**src/rtl/multicycle_main_fsm.sv**
```systemverilog
// Multi-cycle RV32I main controller: sequences fetch/decode/execute/memory/writeback
// phases and drives datapath selects, write enables and alu_op for the ALU decoder.
module multicycle_main_fsm #(
  parameter int unsigned MEM_WAIT_MAX = 0
) (
  input  logic       clk,
  input  logic       rst_n,
  input  logic [6:0] opcode,
  input  logic [2:0] funct3,
  input  logic       alu_zero,
  input  logic       mem_ready,
  output logic       pc_write,
  output logic       adr_src,
  output logic       mem_write,
  output logic       ir_write,
  output logic [1:0] result_src,
  output logic [1:0] alu_src_a,
  output logic [1:0] alu_src_b,
  output logic [1:0] alu_op,
  output logic       reg_write,
  output logic       illegal_instr,
  output logic       mem_timeout,
  output logic       retire,
  output logic [3:0] state
);

  typedef enum logic [3:0] {
    FETCH    = 4'd0,
    DECODE   = 4'd1,
    MEMADR   = 4'd2,
    MEMREAD  = 4'd3,
    MEMWB    = 4'd4,
    MEMWRITE = 4'd5,
    EXEC_R   = 4'd6,
    EXEC_I   = 4'd7,
    ALUWB    = 4'd8,
    BRANCH   = 4'd9,
    JAL      = 4'd10,
    JALR_ADR = 4'd11,
    LUI      = 4'd12
  } state_t;

  localparam int unsigned CW = $clog2(MEM_WAIT_MAX + 2);
  // Counter holds the number of earlier stalled cycles, so the limit is hit on
  // the MEM_WAIT_MAX-th consecutive stalled cycle.
  localparam logic [CW-1:0] LIMIT = CW'(MEM_WAIT_MAX > 0 ? MEM_WAIT_MAX - 1 : 0);

  state_t        state_q, state_d;
  logic [CW-1:0] wait_cnt;
  logic          wait_st, stall, timeout;
  logic          unused_funct3;

  assign unused_funct3 = ^funct3[2:1];
  assign state   = state_q;
  assign wait_st = (state_q == FETCH) || (state_q == MEMREAD) || (state_q == MEMWRITE);
  assign stall   = wait_st && !mem_ready;
  assign timeout = (MEM_WAIT_MAX != 0) && stall && (wait_cnt == LIMIT);

  always_ff @(posedge clk) begin
    if (!rst_n) begin
      state_q  <= FETCH;
      wait_cnt <= '0;
    end else begin
      state_q <= state_d;
      if (stall && !timeout)
        wait_cnt <= (wait_cnt == '1) ? wait_cnt : wait_cnt + 1'b1;
      else
        wait_cnt <= '0;
    end
  end

  always_comb begin
    state_d       = state_q;
    pc_write      = 1'b0;
    adr_src       = 1'b0;
    mem_write     = 1'b0;
    ir_write      = 1'b0;
    result_src    = 2'b00;
    alu_src_a     = 2'b00;
    alu_src_b     = 2'b00;
    alu_op        = 2'b00;
    reg_write     = 1'b0;
    illegal_instr = 1'b0;
    mem_timeout   = 1'b0;
    retire        = 1'b0;

    case (state_q)
      FETCH: begin
        alu_src_b  = 2'b10;
        result_src = 2'b10;
        ir_write   = mem_ready;
        pc_write   = mem_ready;
        if (mem_ready) state_d = DECODE;
      end
      DECODE: begin
        alu_src_a = 2'b01;
        alu_src_b = 2'b01;
        case (opcode)
          7'b0000011, 7'b0100011: state_d = MEMADR;
          7'b0110011:             state_d = EXEC_R;
          7'b0010011:             state_d = EXEC_I;
          7'b1100011:             state_d = BRANCH;
          7'b1101111:             state_d = JAL;
          7'b1100111:             state_d = JALR_ADR;
          7'b0110111:             state_d = LUI;
          default: begin
            state_d       = FETCH;
            illegal_instr = 1'b1;
          end
        endcase
      end
      MEMADR: begin
        alu_src_a = 2'b10;
        alu_src_b = 2'b01;
        state_d   = opcode[5] ? MEMWRITE : MEMREAD;
      end
      MEMREAD: begin
        adr_src = 1'b1;
        if (mem_ready) state_d = MEMWB;
      end
      MEMWB: begin
        result_src = 2'b01;
        reg_write  = 1'b1;
        retire     = 1'b1;
        state_d    = FETCH;
      end
      MEMWRITE: begin
        adr_src   = 1'b1;
        mem_write = 1'b1;
        retire    = mem_ready;
        if (mem_ready) state_d = FETCH;
      end
      EXEC_R: begin
        alu_src_a = 2'b10;
        alu_op    = 2'b10;
        state_d   = ALUWB;
      end
      EXEC_I: begin
        alu_src_a = 2'b10;
        alu_src_b = 2'b01;
        alu_op    = 2'b10;
        state_d   = ALUWB;
      end
      ALUWB: begin
        reg_write = 1'b1;
        retire    = 1'b1;
        state_d   = FETCH;
      end
      BRANCH: begin
        alu_src_a = 2'b10;
        alu_op    = 2'b01;
        pc_write  = alu_zero ^ funct3[0];
        retire    = 1'b1;
        state_d   = FETCH;
      end
      JAL: begin
        alu_src_a = 2'b01;
        alu_src_b = 2'b10;
        pc_write  = 1'b1;
        state_d   = ALUWB;
      end
      JALR_ADR: begin
        alu_src_a = 2'b10;
        alu_src_b = 2'b01;
        alu_op    = 2'b11;
        state_d   = JAL;
      end
      LUI: begin
        alu_src_a = 2'b11;
        alu_src_b = 2'b01;
        state_d   = ALUWB;
      end
      default: state_d = FETCH;
    endcase

    // Stall limit reached: abandon the access; enables are already low since mem_ready=0.
    if (timeout) begin
      mem_timeout = 1'b1;
      state_d     = FETCH;
    end

    if (!rst_n) begin
      pc_write      = 1'b0;
      ir_write      = 1'b0;
      mem_write     = 1'b0;
      reg_write     = 1'b0;
      retire        = 1'b0;
      illegal_instr = 1'b0;
      mem_timeout   = 1'b0;
    end
  end

endmodule

```
**config.mk**
```make
export PLATFORM = asap7
export DESIGN_NAME = multicycle_main_fsm
export DESIGN_NICKNAME = d
export VERILOG_FILES = /design/src/rtl/multicycle_main_fsm.sv
export SDC_FILE = /design/constraint.sdc
export NUM_CORES = 1
export LEC_CHECK = 0
export BUFFER_PORTS_ARGS = -buffer_cell BUFx2_ASAP7_75t_R
export CORE_MARGIN = 1.2
export CORE_UTILIZATION = 49
export CORNER = TC
export CTS_CLUSTER_DIAMETER = 40
export DETAILED_ROUTE_END_ITERATION = 12
export PLACE_DENSITY_LB_ADDON = 0.25
export SYNTH_ARGS = -nofsm -noshare
export SYNTH_HDL_FRONTEND = slang
export SYNTH_SLANG_ARGS = --single-unit
```
**constraint.sdc**
```tcl
# times in ps, capacitances in fF
create_clock -name clk -period 230 [get_ports clk]
set_input_delay 11.5 -clock clk [delete_from_list [all_inputs] [get_ports clk]]
set_output_delay 11.5 -clock clk [all_outputs]
set_load 0.5 [all_outputs]
```
**asap7_excerpts/config.mk**
```make
# Some lines of asap7/config.mk
# A value set with ?= is a default, which the design's own settings replace.
export DONT_USE_CELLS          = *x1p*_ASAP7* *xp*_ASAP7*
export DONT_USE_CELLS          += SDF* ICG*
export MIN_ROUTING_LAYER       ?= M2
export MIN_CLK_ROUTING_LAYER   ?= M4
export MAX_ROUTING_LAYER       ?= M7
```
**asap7_excerpts/tech.lef**
```lef
# Some lines of asap7/lef/asap7_tech_1x_201209.lef
LAYER M1
  TYPE ROUTING ;
  DIRECTION VERTICAL ;
  PITCH 0.036 ;
  WIDTH 0.018 ;
END M1
LAYER M2
  TYPE ROUTING ;
  DIRECTION HORIZONTAL ;
  WIDTH 0.018 ;
  PITCH 0.045 0.036 ;
END M2
LAYER M3
  TYPE ROUTING ;
  DIRECTION VERTICAL ;
  PITCH 0.036 ;
  WIDTH 0.018 ;
END M3
LAYER M4
  TYPE ROUTING ;
  DIRECTION HORIZONTAL ;
  PITCH 0.048 ;
  WIDTH 0.024 ;
END M4
LAYER M5
  TYPE ROUTING ;
  DIRECTION VERTICAL ;
  PITCH 0.048 ;
  WIDTH 0.024 ;
END M5
LAYER M6
  TYPE ROUTING ;
  DIRECTION HORIZONTAL ;
  PITCH 0.064 ;
  WIDTH 0.032 ;
END M6
LAYER M7
  TYPE ROUTING ;
  DIRECTION VERTICAL ;
  PITCH 0.064 ;
  WIDTH 0.032 ;
  TYPE ROUTING ;
  DIRECTION VERTICAL ;
END M7
# Some lines of asap7/lef/asap7sc7p5t_28_R_1x_220121a.lef
SITE asap7sc7p5t
  CLASS CORE ;
  SIZE 0.054 BY 0.270 ;
END asap7sc7p5t
```
**asap7_excerpts/setRC.tcl**
```tcl
# Some lines of asap7/setRC.tcl
# Resistance in kohm and capacitance in fF, per um of wire. Final timing uses extracted values instead.
set_layer_rc -layer M2 -resistance 4.62311E-02 -capacitance 1.84542E-01
set_layer_rc -layer M3 -resistance 3.63251E-02 -capacitance 1.53955E-01
set_layer_rc -layer M4 -resistance 2.03083E-02 -capacitance 1.89434E-01
set_layer_rc -layer M5 -resistance 1.93005E-02 -capacitance 1.71593E-01
set_layer_rc -layer M6 -resistance 1.18619E-02 -capacitance 1.76146E-01
set_layer_rc -layer M7 -resistance 1.25311E-02 -capacitance 1.47030E-01
set_wire_rc -signal -resistance 3.23151E-02 -capacitance 1.73323E-01
set_wire_rc -clock -resistance 5.13971E-02 -capacitance 1.44549E-01
```
**asap7_excerpts/cells.lib**
```liberty
/* Excerpt of the cell library that the flow read, with its values unchanged. It holds, for a
   selection of cell families, the type with the most total area after synthesis of the first run.
   Some cells of the worst setup path after layout of the first run are included. Some of that
   path's arcs have their delay table, in full. Units and nominal conditions, the same in each file,
   are given once. Other cells, attributes and tables are omitted. */
/* asap7/lib/NLDM/asap7sc7p5t_AO_RVT_TT_nldm_211120.lib.gz */
library (asap7sc7p5t_AO_RVT_TT_nldm_211120) {
  delay_model : table_lookup;
  capacitive_load_unit (1,ff);
  leakage_power_unit : "1pW";
  time_unit : "1ps";
  voltage_unit : "1V";
  input_threshold_pct_fall : 50;
  input_threshold_pct_rise : 50;
  nom_temperature : 25;
  nom_voltage : 0.7;
  output_threshold_pct_fall : 50;
  output_threshold_pct_rise : 50;
  slew_lower_threshold_pct_fall : 10;
  slew_lower_threshold_pct_rise : 10;
  slew_upper_threshold_pct_fall : 90;
  slew_upper_threshold_pct_rise : 90;
  operating_conditions (PVT_0P7V_25C) {
    process : 1;
    temperature : 25;
    voltage : 0.7;
  }
  cell (AO21x1_ASAP7_75t_R) {
    area : 0.08748;
    leakage_power () {
      value : 121.333;
    }
    pin (Y) {
      direction : output;
      function : "(A1 * A2) + (B)";
    }
    pin (A1) {
      direction : input;
      capacitance : 0.556025;
    }
    pin (A2) {
      direction : input;
      capacitance : 0.57002;
    }
    pin (B) {
      direction : input;
      capacitance : 0.570737;
    }
  }
}
/* asap7/lib/NLDM/asap7sc7p5t_INVBUF_RVT_TT_nldm_220122.lib.gz */
library (asap7sc7p5t_INVBUF_RVT_TT_nldm_211120) {
  lu_table_template (delay_template_7x7_x1) {
    variable_1 : input_net_transition;
    variable_2 : total_output_net_capacitance;
  }
  cell (BUFx3_ASAP7_75t_R) {
    area : 0.08748;
    pin (Y) {
      direction : output;
      function : "A";
      timing () {
        related_pin : "A";
        timing_sense : positive_unate;
        timing_type : combinational;
        cell_fall (delay_template_7x7_x1) {
          index_1 ("5, 10, 20, 40, 80, 160, 320");
          index_2 ("1.44, 2.88, 5.76, 11.52, 23.04, 46.08, 92.16");
          values ( \
            "16.6395, 18.8667, 22.6254, 29.2754, 41.9648, 67.0208, 116.975", \
            "18.3329, 20.5664, 24.3236, 30.9962, 43.6936, 68.7655, 118.733", \
            "22.0225, 24.2364, 27.9728, 34.4761, 47.1618, 72.2073, 122.171", \
            "28.2286, 30.5576, 34.4179, 41.1153, 53.6814, 78.6843, 128.637", \
            "36.802, 39.3076, 43.3931, 50.3196, 63.009, 88.0221, 137.98", \
            "48.5232, 51.374, 55.7983, 62.9923, 75.8811, 100.929, 150.946", \
            "64.3952, 67.6884, 72.6856, 80.5673, 93.6845, 118.575, 168.232" \
          );
        }
      }
    }
    pin (A) {
      direction : input;
      capacitance : 0.62959;
    }
  }
}
/* asap7/lib/NLDM/asap7sc7p5t_SEQ_RVT_TT_nldm_220123.lib */
library (asap7sc7p5t_SEQ_RVT_TT_nldm_220123) {
  lu_table_template (delay_template_7x7) {
    variable_1 : input_net_transition;
    variable_2 : total_output_net_capacitance;
  }
  cell (DFFHQNx1_ASAP7_75t_R) {
    area : 0.2916;
    leakage_power () {
      value : 229.737;
    }
    pin (QN) {
      direction : output;
      function : "IQN";
      timing () {
        related_pin : "CLK";
        timing_sense : non_unate;
        timing_type : rising_edge;
        cell_rise (delay_template_7x7) {
          index_1 ("5, 10, 20, 40, 80, 160, 320");
          index_2 ("0.72, 1.44, 2.88, 5.76, 11.52, 23.04, 46.08");
          values ( \
            "46.8856, 51.7585, 59.6949, 73.0025, 96.6372, 142.289, 233.065", \
            "48.6113, 53.4897, 61.4278, 74.7336, 98.3684, 144.016, 234.801", \
            "51.8696, 56.7494, 64.6866, 77.9935, 101.628, 147.28, 238.056", \
            "57.2704, 62.1524, 70.0953, 83.3979, 107.046, 152.682, 243.462", \
            "64.7174, 69.5804, 77.5282, 90.8352, 114.478, 160.117, 250.894", \
            "74.8327, 79.7006, 87.6505, 100.964, 124.6, 170.263, 261.046", \
            "88.0252, 92.9301, 100.866, 114.184, 137.832, 183.475, 274.383" \
          );
        }
      }
    }
    pin (CLK) {
      direction : input;
      capacitance : 0.474736;
    }
    pin (D) {
      direction : input;
      capacitance : 0.558822;
    }
    ff (IQN,IQNN) {
      clocked_on : "CLK";
      next_state : "!D";
    }
  }
}
/* asap7/lib/NLDM/asap7sc7p5t_SIMPLE_RVT_TT_nldm_211120.lib.gz */
library (asap7sc7p5t_SIMPLE_RVT_TT_nldm_211120) {
  lu_table_template (delay_template_7x7_x1) {
    variable_1 : input_net_transition;
    variable_2 : total_output_net_capacitance;
  }
  cell (AND2x2_ASAP7_75t_R) {
    area : 0.08748;
    pin (Y) {
      direction : output;
      function : "(A * B)";
      timing () {
        related_pin : "B";
        timing_sense : positive_unate;
        timing_type : combinational;
        cell_fall (delay_template_7x7_x1) {
          index_1 ("5, 10, 20, 40, 80, 160, 320");
          index_2 ("1.44, 2.88, 5.76, 11.52, 23.04, 46.08, 92.16");
          values ( \
            "19.0076, 22.1021, 27.4, 37.0981, 55.9564, 93.4625, 168.359", \
            "20.6979, 23.8095, 29.1045, 38.8141, 57.6798, 95.1968, 170.106", \
            "24.3725, 27.4639, 32.7735, 42.4365, 61.305, 98.8263, 173.737", \
            "30.8326, 34.0313, 39.3245, 49.0644, 67.8802, 105.382, 180.273", \
            "39.9316, 43.3393, 48.9381, 58.8166, 77.7734, 115.191, 190.062", \
            "52.7046, 56.5145, 62.5248, 72.6568, 91.5942, 129.17, 203.843", \
            "70.514, 74.9035, 81.5415, 92.181, 111.274, 148.692, 223.792" \
          );
        }
      }
    }
    pin (A) {
      direction : input;
      capacitance : 0.483326;
    }
    pin (B) {
      direction : input;
      capacitance : 0.526322;
    }
  }
  cell (AND3x1_ASAP7_75t_R) {
    area : 0.08748;
    leakage_power () {
      value : 100.76;
    }
    pin (Y) {
      direction : output;
      function : "(A * B * C)";
    }
    pin (A) {
      direction : input;
      capacitance : 0.589755;
    }
    pin (B) {
      direction : input;
      capacitance : 0.553015;
    }
    pin (C) {
      direction : input;
      capacitance : 0.55229;
    }
  }
  cell (OR4x1_ASAP7_75t_R) {
    area : 0.10206;
    leakage_power () {
      value : 88.8269;
    }
    pin (Y) {
      direction : output;
      function : "(A) + (B) + (C) + (D)";
    }
    pin (A) {
      direction : input;
      capacitance : 0.596175;
    }
    pin (B) {
      direction : input;
      capacitance : 0.551855;
    }
    pin (C) {
      direction : input;
      capacitance : 0.547777;
    }
    pin (D) {
      direction : input;
      capacitance : 0.567232;
    }
  }
}
```
-- Cells and area after synthesis of the first run, for the excerpt's cell types
- instances and area (library cell ; number ; total area (µm²)):
    DFFHQNx1 ; 4 ; 1.166
    AND3x1 ; 10 ; 0.875
    AO21x1 ; 10 ; 0.875
    AND2x2 ; 7 ; 0.612
    OR4x1 ; 6 ; 0.612
    BUFx3 ; 3 ; 0.262
    other types (22) ; 59 ; 6.386
    all cells ; 99 ; 10.789

-- Worst setup path after layout of the first run, arc by arc
With extracted wires. A load is pins plus wire; the timer also models wire resistance, so a delay can differ from the table's value at that load.
- path type: reg-to-output
- clock arrival at the launching flip-flop: 35.7 ps
- arc by arc (library cell ; timing arc ; transitions ; wire delay to the input (ps) ; input slew (ps) ; load capacitance (fF) ; cell delay (ps) ; output arrival (ps)):
    DFFHQNx1 ; CLK -> QN ; rise -> rise ; 0.0 ; 11.4 ; 1.97 ; 56.8 ; 92.5
    BUFx6f ; A -> Y ; rise -> rise ; 0.2 ; 29.7 ; 3.13 ; 22.3 ; 114.9
    XNOR2x2 ; A -> Y ; rise -> fall ; 0.4 ; 9.7 ; 0.63 ; 33.3 ; 148.6
    AND2x2 ; B -> Y ; fall -> fall ; 0.1 ; 9.1 ; 0.69 ; 18.8 ; 167.4
    OA21x2 ; A1 -> Y ; fall -> fall ; 0.1 ; 7.5 ; 1.09 ; 23.6 ; 191.1
    AO21x1 ; B -> Y ; fall -> fall ; 0.2 ; 10.0 ; 0.71 ; 22.0 ; 213.2
    BUFx3 ; A -> Y ; fall -> fall ; 0.1 ; 9.9 ; 0.88 ; 17.4 ; 230.7
- data arrival time: 230.8 ps
- required time: 218.5 ps
- setup slack: -12.3 ps

==> reports/summary.json, run 1 <==
{
  "clock_network": {
    "clk_root_buffer_cell": "BUFx2_ASAP7_75t_R",
    "tritoncts": "built",
    "cts-root-to-sink-buffers": 2,
    "clkLatencyLatePin_ps": 36,
    "tritoncts_sinks": 4,
    "hold_buffers": 0,
    "clkTransAtPathRegs_ps": 11,
    "ctsHtreeMaxLevel": 1,
    "numCtsBuffers": 3
  },
  "logic_synthesis": {
    "synth-compound-area-share_pct": 27.7,
    "synth_comb_area_leader": "simple AND/OR/NAND/NOR gates",
    "yosys.cell_types.count": 28,
    "synthArstFlopShare_pct": 0,
    "synth_adder_area_share_pct": 0,
    "syn_area_um2": 10.8,
    "ys.warnings.count": 1,
    "yosysSeqAreaShare_pct": 10.8,
    "synth_ff_type": "DFFHQNx1_ASAP7_75t_R",
    "synth_register_bits": 4,
    "synth_fp_nets": 113,
    "synth_simple_gate_area_share_pct": 38.2,
    "synthCells": 99,
    "syn-mean-instance-area_um2": 0.109,
    "synthXorXnorAreaFrac_pct": 7.43
  },
  "timing": {
    "finalCritPeriodShare_pct": 105,
    "hold_viol": 0,
    "unrepaired_setup_endpoints_after_global_routing": "yes",
    "drv_slew": 0,
    "worst-slew-pin-transition_ps": 45.4,
    "timing.max_slew.rel_slack_pct": 85.8,
    "whs_ps": 16.9,
    "timing.fmax_ghz": 4.13,
    "timing.final.setup_violations": 7,
    "period_minus_slack_ps": 242,
    "timing.clock.skew_ps": 2.27,
    "final.setup.worst_slack_ps": -12.3
  },
  "floorplan": {
    "start_util_pct": 53.8,
    "die-area_um2": 50.3,
    "row_count": 16,
    "die_w_um": 7.09,
    "top_level_ports": 34,
    "core_area_um2": 20.1,
    "dieHeight_um": 7.09
  },
  "power": {
    "power_share_of_the_combinational_group_pct": 63.8,
    "power.total_uw": 127,
    "pwr_density_cell_mw_per_mm2": 8020,
    "p_sw_share_pct": 35.7,
    "internal_power_uw": 81.5,
    "p_switching_uw": 45.4,
    "power.leakage_uw": 0.0181,
    "clockPowerShare_pct": 17.5,
    "seqPwrFrac_pct": 18.8,
    "ir_worst_vdd_mv": 4.08
  },
  "drt": {
    "drt.antenna.violating_nets": 0,
    "finalWirelength_um": 339,
    "post-route-drc-count": 0,
    "vias_per_cell": 6.86,
    "wl_per_cell_um": 1.94,
    "via_count": 1200,
    "detailedRoute.firstPassIterationCount": 2,
    "detail_route.iter0.violations": 38
  },
  "global_route": {
    "global_route_wire_length_before_repair_um": 491,
    "pin_count_of_the_biggest_net_entering_global_routing": 14,
    "globalRoute.totalOverflow": 0,
    "grt_use_total_pct": 7.46,
    "grt_pass1_vias": 1113
  },
  "layout": {
    "layout.area.seq_um2": 1.17,
    "area_delta_synth_final_pct": 46.8,
    "layout_commonest_cell": "BUFx2_ASAP7_75t_R",
    "max_ffs_per_register": 4,
    "antenna_cells": 0,
    "final_util_pct": 78.9,
    "nets": 159,
    "leading_cell_types_in_the_layout_fill_and_taps_excluded": "BUFx2_ASAP7_75t_R (29), BUFx3_ASAP7_75t_R (15), AO21x1_ASAP7_75t_R (10), AND3x1_ASAP7_75t_R (9)",
    "fillers": 132,
    "multi_input_area_um2": 8.05,
    "share_of_final_layout_standard_cells_stronger_than_drive_strength_1_pct": 58.7,
    "layoutNonFillerInstCount": 175
  },
  "run_status": {
    "run_status": "complete, but fails checks",
    "failed_checks": "negative setup slack"
  },
  "placement": {
    "port_buffers": 30,
    "total_half_perimeter_wirelength_after_legalization_and_detailed_placement_um": 207,
    "gp_congestion": 0.486,
    "placedCellCount": 157
  },
  "min_path": {
    "worstHoldStart": "rst_n",
    "worst_min_delay_path_category": "in -> reg"
  },
  "critical_path": {
    "worstPathRequired_ps": 219,
    "timing.setup.critical_path_class": "reg -> out",
    "critPathMaxFanout": 3,
    "setup.worst_path.start": "state[0]",
    "cp-end-kind": "primary output",
    "arrival_ps": 231,
    "worstReg2RegStart": "state[0]",
    "setup.worst_path.start_class": "flop"
  },
  "run": {
    "max-cap-violations": 0
  }
}
[per-layer routing]
layer	GRT usage [%]	share of wire [%]	wire length, um	vias to the layer above
M1	-	-	-	445
M2	15.7	34	115	630
M3	13.8	47	161	98
M4	3.00	12	39	27
M5	4.02	6.8	23	0
M6	0	0	0	0
M7	0	0	0	-
[synth_stat cells, types with 2 or more instances]
master,number,area (um2)
BUFx2_ASAP7_75t_R,6,0.437
BUFx3_ASAP7_75t_R,3,0.262
OR3x1_ASAP7_75t_R,4,0.350
OA211x2_ASAP7_75t_R,4,0.467
AND4x1_ASAP7_75t_R,7,0.714
AOI211x1_ASAP7_75t_R,2,0.350
NAND2x1_ASAP7_75t_R,5,0.437
XOR2x2_ASAP7_75t_R,3,0.481
AND3x1_ASAP7_75t_R,10,0.875
AND2x2_ASAP7_75t_R,7,0.612
XNOR2x2_ASAP7_75t_R,2,0.321
OAI21x1_ASAP7_75t_R,2,0.233
AO21x1_ASAP7_75t_R,10,0.875
OR4x1_ASAP7_75t_R,6,0.612
DFFHQNx1_ASAP7_75t_R,4,1.17
INVx1_ASAP7_75t_R,7,0.306
AOI21x1_ASAP7_75t_R,2,0.233
OR5x1_ASAP7_75t_R,2,0.233
OA21x2_ASAP7_75t_R,4,0.408
[final cells by class]
type,instances,area share (%)
clock buffer,3,1.38
inverter,9,3.87
multi-input combinational,74,50.8
sequential,4,7.37
tap,32,5.89
tie,1,0.276
timing repair buffer,51,29.8
timing repair inverter,1,0.552
[critical path, cell delays in order (launching register included)]
cell	delay, ps
DFFHQNx1_ASAP7_75t_R	57
BUFx6f_ASAP7_75t_R	22
XNOR2x2_ASAP7_75t_R	33
AND2x2_ASAP7_75t_R	19
OA21x2_ASAP7_75t_R	24
AO21x1_ASAP7_75t_R	22
BUFx3_ASAP7_75t_R	17
[worst paths after layout]
check | slack, ps | end | depth (start not counted)
setup reg to reg | -3 | state[1] | 7
setup / recovery | -12 | alu_src_b[0] | 6
hold / removal | 17 | state[3] | 3
hold reg to reg | 88 | state[1] | 3
[stage by stage]
step | setup slack (ps) | setup TNS [ps] | cell area, um2
after floorplan | 14.8 | 0 | 10.8
after global placement | 12.9 | 0 | 13.6
after detailed placement | 11.6 | 0 | 13.6
after CTS | -8.86 | -40.3 | 14.9
after global routing | -19.3 | -110 | 15.8
final | -12.3 | -56.5 | 15.8
[power by group through the flow]
stage / sequential (uW) / combinational, uW / clock (uW)
after global routing: 23.9 / 84.2 / 23.6
after detailed placement: 24.3 / 65.1 / 0
after CTS: 23.8 / 74.1 / 21.7
after floorplan: 24.8 / 48.8 / 0
final: 23.8 / 80.9 / 22.2
after global placement: 24.2 / 63.9 / 0
[logic make-up (layout without fill, tap and decap cells)]
logic type / after synthesis / in the layout
flip-flops: 4 / 4
other: 1 / 1
AND/OR/NAND/NOR: 43 / 43
XOR/XNOR: 5 / 5
buffers and inverters: 20 / 64
AO/OA/AOI/OAI: 26 / 26
[timing repair]
item,4_1_cts,5_1_grt
setup endpoints to repair,9,10
setup buffers,8,6
pin swaps,1,4
cloned,0,1
gates resized for setup,9,9
(Power assumes the default switching activity.)
==> run 2, diff against run 1 <==
Settings changed: SETUP_SLACK_MARGIN set to 5.0.
==> run 2 against run 1 <==
  * The flow still finishes with violations (negative setup slack)
  * Clock power about the same
  * Non-clock buffer count grew 3
  * Via count is 2.5% higher
  * Design area up 2.4%
  * Worst setup slack got worse by 1.2 ps
  * Sequential power hardly changed
  * First-iteration DRC count is 26% lower
  * Critical path type unchanged
  * Global-route usage is 0.67 points higher
  * Count of clock-buffer cells in the layout is the same
  * Hold slack lost 0.15 ps
  * Combinational power is 0.6% higher
  * Sequential share of layout area is 0.082 points lower
==> reports/summary.json, run 2 (synthesized netlist as in run 1, its figures left out) <==
{
  "placement": {
    "gp_congestion": 0.486,
    "postPlaceCellArea_um2": 13.6,
    "total_half_perimeter_wirelength_after_legalization_and_detailed_placement_um": 207,
    "placedCellCount": 157,
    "port_buffers": 30
  },
  "critical_path": {
    "worstPathBufferInverterCount": 2,
    "critPathMaxFanout": 3,
    "cp_slowest_stage_delay_ps": 57,
    "timing.setup.critical_path_class": "reg -> out",
    "regToRegEndpoint": "state[2]",
    "timing.critical_path.max_delay_family": "flip-flops",
    "cp-end-kind": "primary output",
    "critical_path_top_delay_cell": "DFFHQNx1_ASAP7_75t_R",
    "critical_path.cell_chain": "BUFx6f > XNOR2x2 > AND2x2 > OA21x2 > AO21x1 > BUFx3",
    "setup.worst_path.start": "state[0]",
    "worstReg2RegStart": "state[1]",
    "r2r_slack_ps": -2,
    "worstRegToRegCells": 5,
    "arrival_ps": 232,
    "setup.worst_path.start_class": "flop",
    "worstPathRequired_ps": 219
  },
  "timing": {
    "timing.final.setup_violations": 7,
    "timing.clock.skew_ps": 2.21,
    "unrepaired_setup_endpoints_after_global_routing": "yes",
    "setup-tns-final_ps": -42.4,
    "timing.fmax_ghz": 4.11,
    "final.setup.worst_slack_ps": -13.5,
    "whs_ps": 16.7,
    "worst-slew-pin-transition_ps": 44.1,
    "period_minus_slack_ps": 243,
    "hold_viol": 0,
    "finalCritPeriodShare_pct": 106,
    "timing.max_slew.rel_slack_pct": 86.2,
    "drv_slew": 0
  },
  "floorplan": {
    "top_level_ports": 34,
    "core_area_um2": 20.1,
    "die_w_um": 7.09,
    "dieHeight_um": 7.09,
    "die-area_um2": 50.3,
    "row_count": 16,
    "start_util_pct": 53.8
  },
  "global_route": {
    "grt_pass1_vias": 1193,
    "pin_count_of_the_biggest_net_entering_global_routing": 14,
    "globalRoute.totalOverflow": 0,
    "global_route_wire_length_before_repair_um": 531,
    "grt_use_total_pct": 8.13
  },
  "clock_network": {
    "ctsHtreeMaxLevel": 1,
    "clk_root_buffer_cell": "BUFx2_ASAP7_75t_R",
    "tritoncts_sinks": 4,
    "numCtsBuffers": 3,
    "clkTransAtPathRegs_ps": 11,
    "clkLatencyLatePin_ps": 36,
    "tritoncts": "built",
    "cts-root-to-sink-buffers": 2
  },
  "drt": {
    "drt.antenna.violating_nets": 0,
    "detail_route.iter0.violations": 28,
    "finalWirelength_um": 341,
    "wl_per_cell_um": 1.92,
    "vias_per_cell": 6.91,
    "post-route-drc-count": 0,
    "detailedRoute.firstPassIterationCount": 2,
    "via_count": 1230
  },
  "power": {
    "pwr_density_cell_mw_per_mm2": 7870,
    "power.total_uw": 128,
    "power.leakage_uw": 0.0191,
    "ir_worst_vdd_mv": 3.72
  },
  "min_path": {
    "worst_hold_path.num_cells": 3,
    "hold_path_end": "state[3]",
    "worst_min_delay_path_category": "in -> reg",
    "worstHoldStart": "rst_n"
  },
  "layout": {
    "nets": 162,
    "layout_commonest_cell": "BUFx2_ASAP7_75t_R",
    "area_delta_synth_final_pct": 50.3,
    "antenna_cells": 0,
    "design_area_um2": 16.2,
    "layoutNonFillerInstCount": 178,
    "fillers": 116,
    "max_ffs_per_register": 4,
    "leading_cell_types_in_the_layout_fill_and_taps_excluded": "BUFx2_ASAP7_75t_R (27), BUFx3_ASAP7_75t_R (19), AO21x1_ASAP7_75t_R (10), AND3x1_ASAP7_75t_R (9), BUFx6f_ASAP7_75t_R (8)",
    "share_of_final_layout_standard_cells_stronger_than_drive_strength_1_pct": 60.3
  },
  "run_status": {
    "run_status": "complete, but fails checks",
    "failed_checks": "negative setup slack"
  },
  "run": {
    "max-cap-violations": 0
  }
}
==> run 2: report_power, final <==
group	internal (uW)	switching, uW	total [uW]
clock	13.1	9.25	22.4
sequential	22.9	0.913	23.8
combinational	46.2	35.2	81.4
total	82.2	45.4	128
==> run 2: metrics by stage <==
step / setup WS, ps / util, %
detailed placement: 11.6 / 67.7
CTS: -8.86 / 77.4
global route: -20.7 / 80.8
global placement: 12.9 / 67.7
floorplan: 14.8 / -
finish: -13.5 / 80.8
==> run 2: per-layer routing <==
layer  vias to the layer above  routed length [um]  GRT usage, %
M4                          28                  43          2.67
M2                         643                 117          17.6
M3                         108                 158          15.5
M6                           0                   0             0
M7                           -                   0             0
M5                           0                  22          3.85
M1                         451                   -             -
==> run 2: worst max path at each step <==
stage                              end  slack [ps]  cells after the start
final                     alu_src_b[0]         -13                      6
after global routing      alu_src_b[0]         -21                      6
after CTS                       retire          -9                      6
after detailed placement      state[0]          12                      5
after global placement        state[0]          13                      4
after floorplan               state[2]          15                      4
==> run 2: final cells by class <==
cell class | instances | area [um2] | area share [%]
multi-input combinational | 74 | 8.05 | 49.6
timing repair buffer | 54 | 5.07 | 31.3
sequential | 4 | 1.18 | 7.28
tap | 32 | 0.933 | 5.76
inverter | 9 | 0.627 | 3.87
clock buffer | 3 | 0.219 | 1.35
timing repair inverter | 1 | 0.0875 | 0.540
tie | 1 | 0.0437 | 0.270
==> run 2: repair_timing <==
action,in CTS,in global routing
setup buffers,13,3
pin swaps,2,6
gates resized for setup,13,11
endpoints found under the setup margin,11,14
cloned,1,1
hold buffers,0,0
==> run 2: tightest hold or removal path, cell delays in order <==
cell	delay [ps]
BUFx2_ASAP7_75t_R	23
NAND2x1_ASAP7_75t_R	17
OAI21x1_ASAP7_75t_R	10
==> run 3, diff against run 2 <==
Settings changed: CELL_PAD_IN_SITES_DETAIL_PLACEMENT set to 1, CELL_PAD_IN_SITES_GLOBAL_PLACEMENT set to 1, CORE_UTILIZATION 49 to 36.
==> run 3 against run 2 <==
  * The flow still finishes with violations (negative setup slack)
  * Highest routed layer unchanged
  * Total power is 1.3% higher
  * Design area is 2.4% higher
  * Sequential power is 5% higher
==> reports/summary.json, run 3 (synthesized netlist as in run 1, its figures left out) <==
{
  "layout": {
    "max_ffs_per_register": 4,
    "antenna_cells": 0,
    "final_util_pct": 59.9,
    "area_delta_synth_final_pct": 53.9,
    "layout_commonest_cell": "BUFx3_ASAP7_75t_R",
    "nets": 164,
    "layoutNonFillerInstCount": 186,
    "share_of_final_layout_standard_cells_stronger_than_drive_strength_1_pct": 60.8,
    "leading_cell_types_in_the_layout_fill_and_taps_excluded": "BUFx3_ASAP7_75t_R (25), BUFx2_ASAP7_75t_R (24), AO21x1_ASAP7_75t_R (10), AND3x1_ASAP7_75t_R (9), BUFx6f_ASAP7_75t_R (8)"
  },
  "floorplan": {
    "dieHeight_um": 7.87,
    "top_level_ports": 34,
    "core_area_um2": 27.7,
    "start_util_pct": 38.9,
    "row_count": 19,
    "die-area_um2": 62.0,
    "die_w_um": 7.87
  },
  "clock_network": {
    "clk_root_buffer_cell": "BUFx2_ASAP7_75t_R",
    "cts-root-to-sink-buffers": 2,
    "hold_buffers": 0,
    "clkTransAtPathRegs_ps": 9,
    "numCtsBuffers": 3,
    "clkLatencyLatePin_ps": 35,
    "tritoncts_sinks": 4,
    "ctsHtreeMaxLevel": 1,
    "tritoncts": "built"
  },
  "global_route": {
    "pin_count_of_the_biggest_net_entering_global_routing": 14,
    "globalRoute.totalOverflow": 0,
    "grt_use_total_pct": 6.36,
    "global_route_wire_length_before_repair_um": 501,
    "grt_pass1_vias": 1110
  },
  "timing": {
    "unrepaired_setup_endpoints_after_global_routing": "yes",
    "timing.clock.skew_ps": 1.94,
    "drv_slew": 0,
    "period_minus_slack_ps": 244,
    "timing.max_slew.rel_slack_pct": 83.7,
    "finalCritPeriodShare_pct": 106,
    "worst-slew-pin-transition_ps": 52.0,
    "hold_viol": 0,
    "final.setup.worst_slack_ps": -14.4,
    "timing.final.setup_violations": 7,
    "timing.fmax_ghz": 4.09
  },
  "critical_path": {
    "worstPathRequired_ps": 219,
    "critPathMaxFanout": 4,
    "cp-end-kind": "primary output",
    "arrival_ps": 233,
    "critical_path_top_delay_cell": "DFFHQNx1_ASAP7_75t_R",
    "setup.worst_path.start_class": "flop",
    "critical_path.cell_chain": "BUFx6f > XNOR2x2 > AND2x2 > OA21x2 > AO21x1 > BUFx3",
    "timing.setup.critical_path_class": "reg -> out",
    "cp_slowest_stage_delay_ps": 59
  },
  "min_path": {
    "worst_min_delay_path_category": "in -> reg"
  },
  "run": {
    "max-cap-violations": 0
  },
  "placement": {
    "gp_congestion": 0.455,
    "total_half_perimeter_wirelength_after_legalization_and_detailed_placement_um": 216,
    "placedCellCount": 166,
    "dpl_worst_slack_ps": 5.34,
    "port_buffers": 30
  },
  "power": {
    "p_switching_uw": 45.2,
    "pwr_density_cell_mw_per_mm2": 7780,
    "p_sw_share_pct": 35.0,
    "internal_power_uw": 84.0,
    "power.total_uw": 129,
    "power_share_of_the_combinational_group_pct": 64.0,
    "clockPowerShare_pct": 16.7,
    "ir_worst_vdd_mv": 4.80,
    "seqPwrFrac_pct": 19.3,
    "power.leakage_uw": 0.0196
  },
  "drt": {
    "finalWirelength_um": 335,
    "post-route-drc-count": 0,
    "drt.antenna.violating_nets": 0,
    "wl_per_cell_um": 1.80,
    "vias_per_cell": 6.31,
    "detailedRoute.firstPassIterationCount": 2,
    "detail_route.iter0.violations": 17,
    "via_count": 1174
  },
  "run_status": {
    "failed_checks": "negative setup slack",
    "run_status": "complete, but fails checks"
  }
}
run 3: cell types whose count changed in the layout (fill, tap and decap cells not counted), sizes merged:
cell | previous run | this run
BUF | 57 | 59
run 3: worst paths after layout:
| path | cells after the start | slack (ps) | from | end |
|---|---|---|---|---|
| worst min register to register | 2 | 103 | state[2] | state[2] |
| worst min-delay path | 3 | 18 | rst_n | state[3] |
| worst max register to register | 5 | 0.4 | state[2] | state[0] |
| worst max-delay path | 6 | -14 | state[0] | alu_src_b[0] |
run 3: final cells by class:
type / instances / area, um2
repair buffers: 56 / 5.26
fillers: 235 / 11.1
clock buffers: 3 / 0.219
inverters: 9 / 0.598
tie cells: 1 / 0.0437
flip-flops and latches: 4 / 1.18
well taps: 38 / 1.11
repair inverters: 1 / 0.0875
multi-input cells: 74 / 8.11
run 3: stage by stage:
stage / instance area [um2] / setup TNS, ps / hold slack, ps
after global routing: 16.6 / -142 / 19.6
after global placement: 14.0 / 0 / 53.9
final: 16.6 / -67.0 / 18.4
after floorplan: 10.8 / 0 / 38.5
after CTS: 15.8 / -48.6 / 17.9
after detailed placement: 14.0 / 0 / 54.0
run 3: metal layers:
metal | up-vias | track usage (%) | routed length (um)
M1 | 455 | - | -
M2 | 617 | 14.3 | 129
M3 | 80 | 12.2 | 155
M4 | 22 | 2.69 | 31
M5 | 0 | 1.84 | 17
M6 | 0 | 0 | 0
M7 | - | 0 | 0
run 3: power groups by stage:
stage                     logic [uW]  clock network, uW  registers [uW]
after floorplan                 48.8                  0            24.8
after global placement          65.2                  0            25.3
after detailed placement        65.6                  0            25.4
after CTS                       76.4               20.8            24.8
after global routing            86.7               22.9            25.0
final                           82.7               21.6            24.9
run 3: worst max-delay path: cells and delay by family (launching register included):
family / cells / cell delay [ps]
XOR/XNOR: 1 / 34
flip-flops: 1 / 59
AO/OA/AOI/OAI: 2 / 45
AND/OR/NAND/NOR: 1 / 19
buffers and inverters: 2 / 41
run 3: what timing repair did:
action                                  in CTS  in global routing
pin swaps                                    4                  7
endpoints found under the setup margin      11                 14
cloned                                       0                  1
gates resized for setup                     15                 13
setup buffers                               13                  3
endpoints found under the hold margin        0                  0
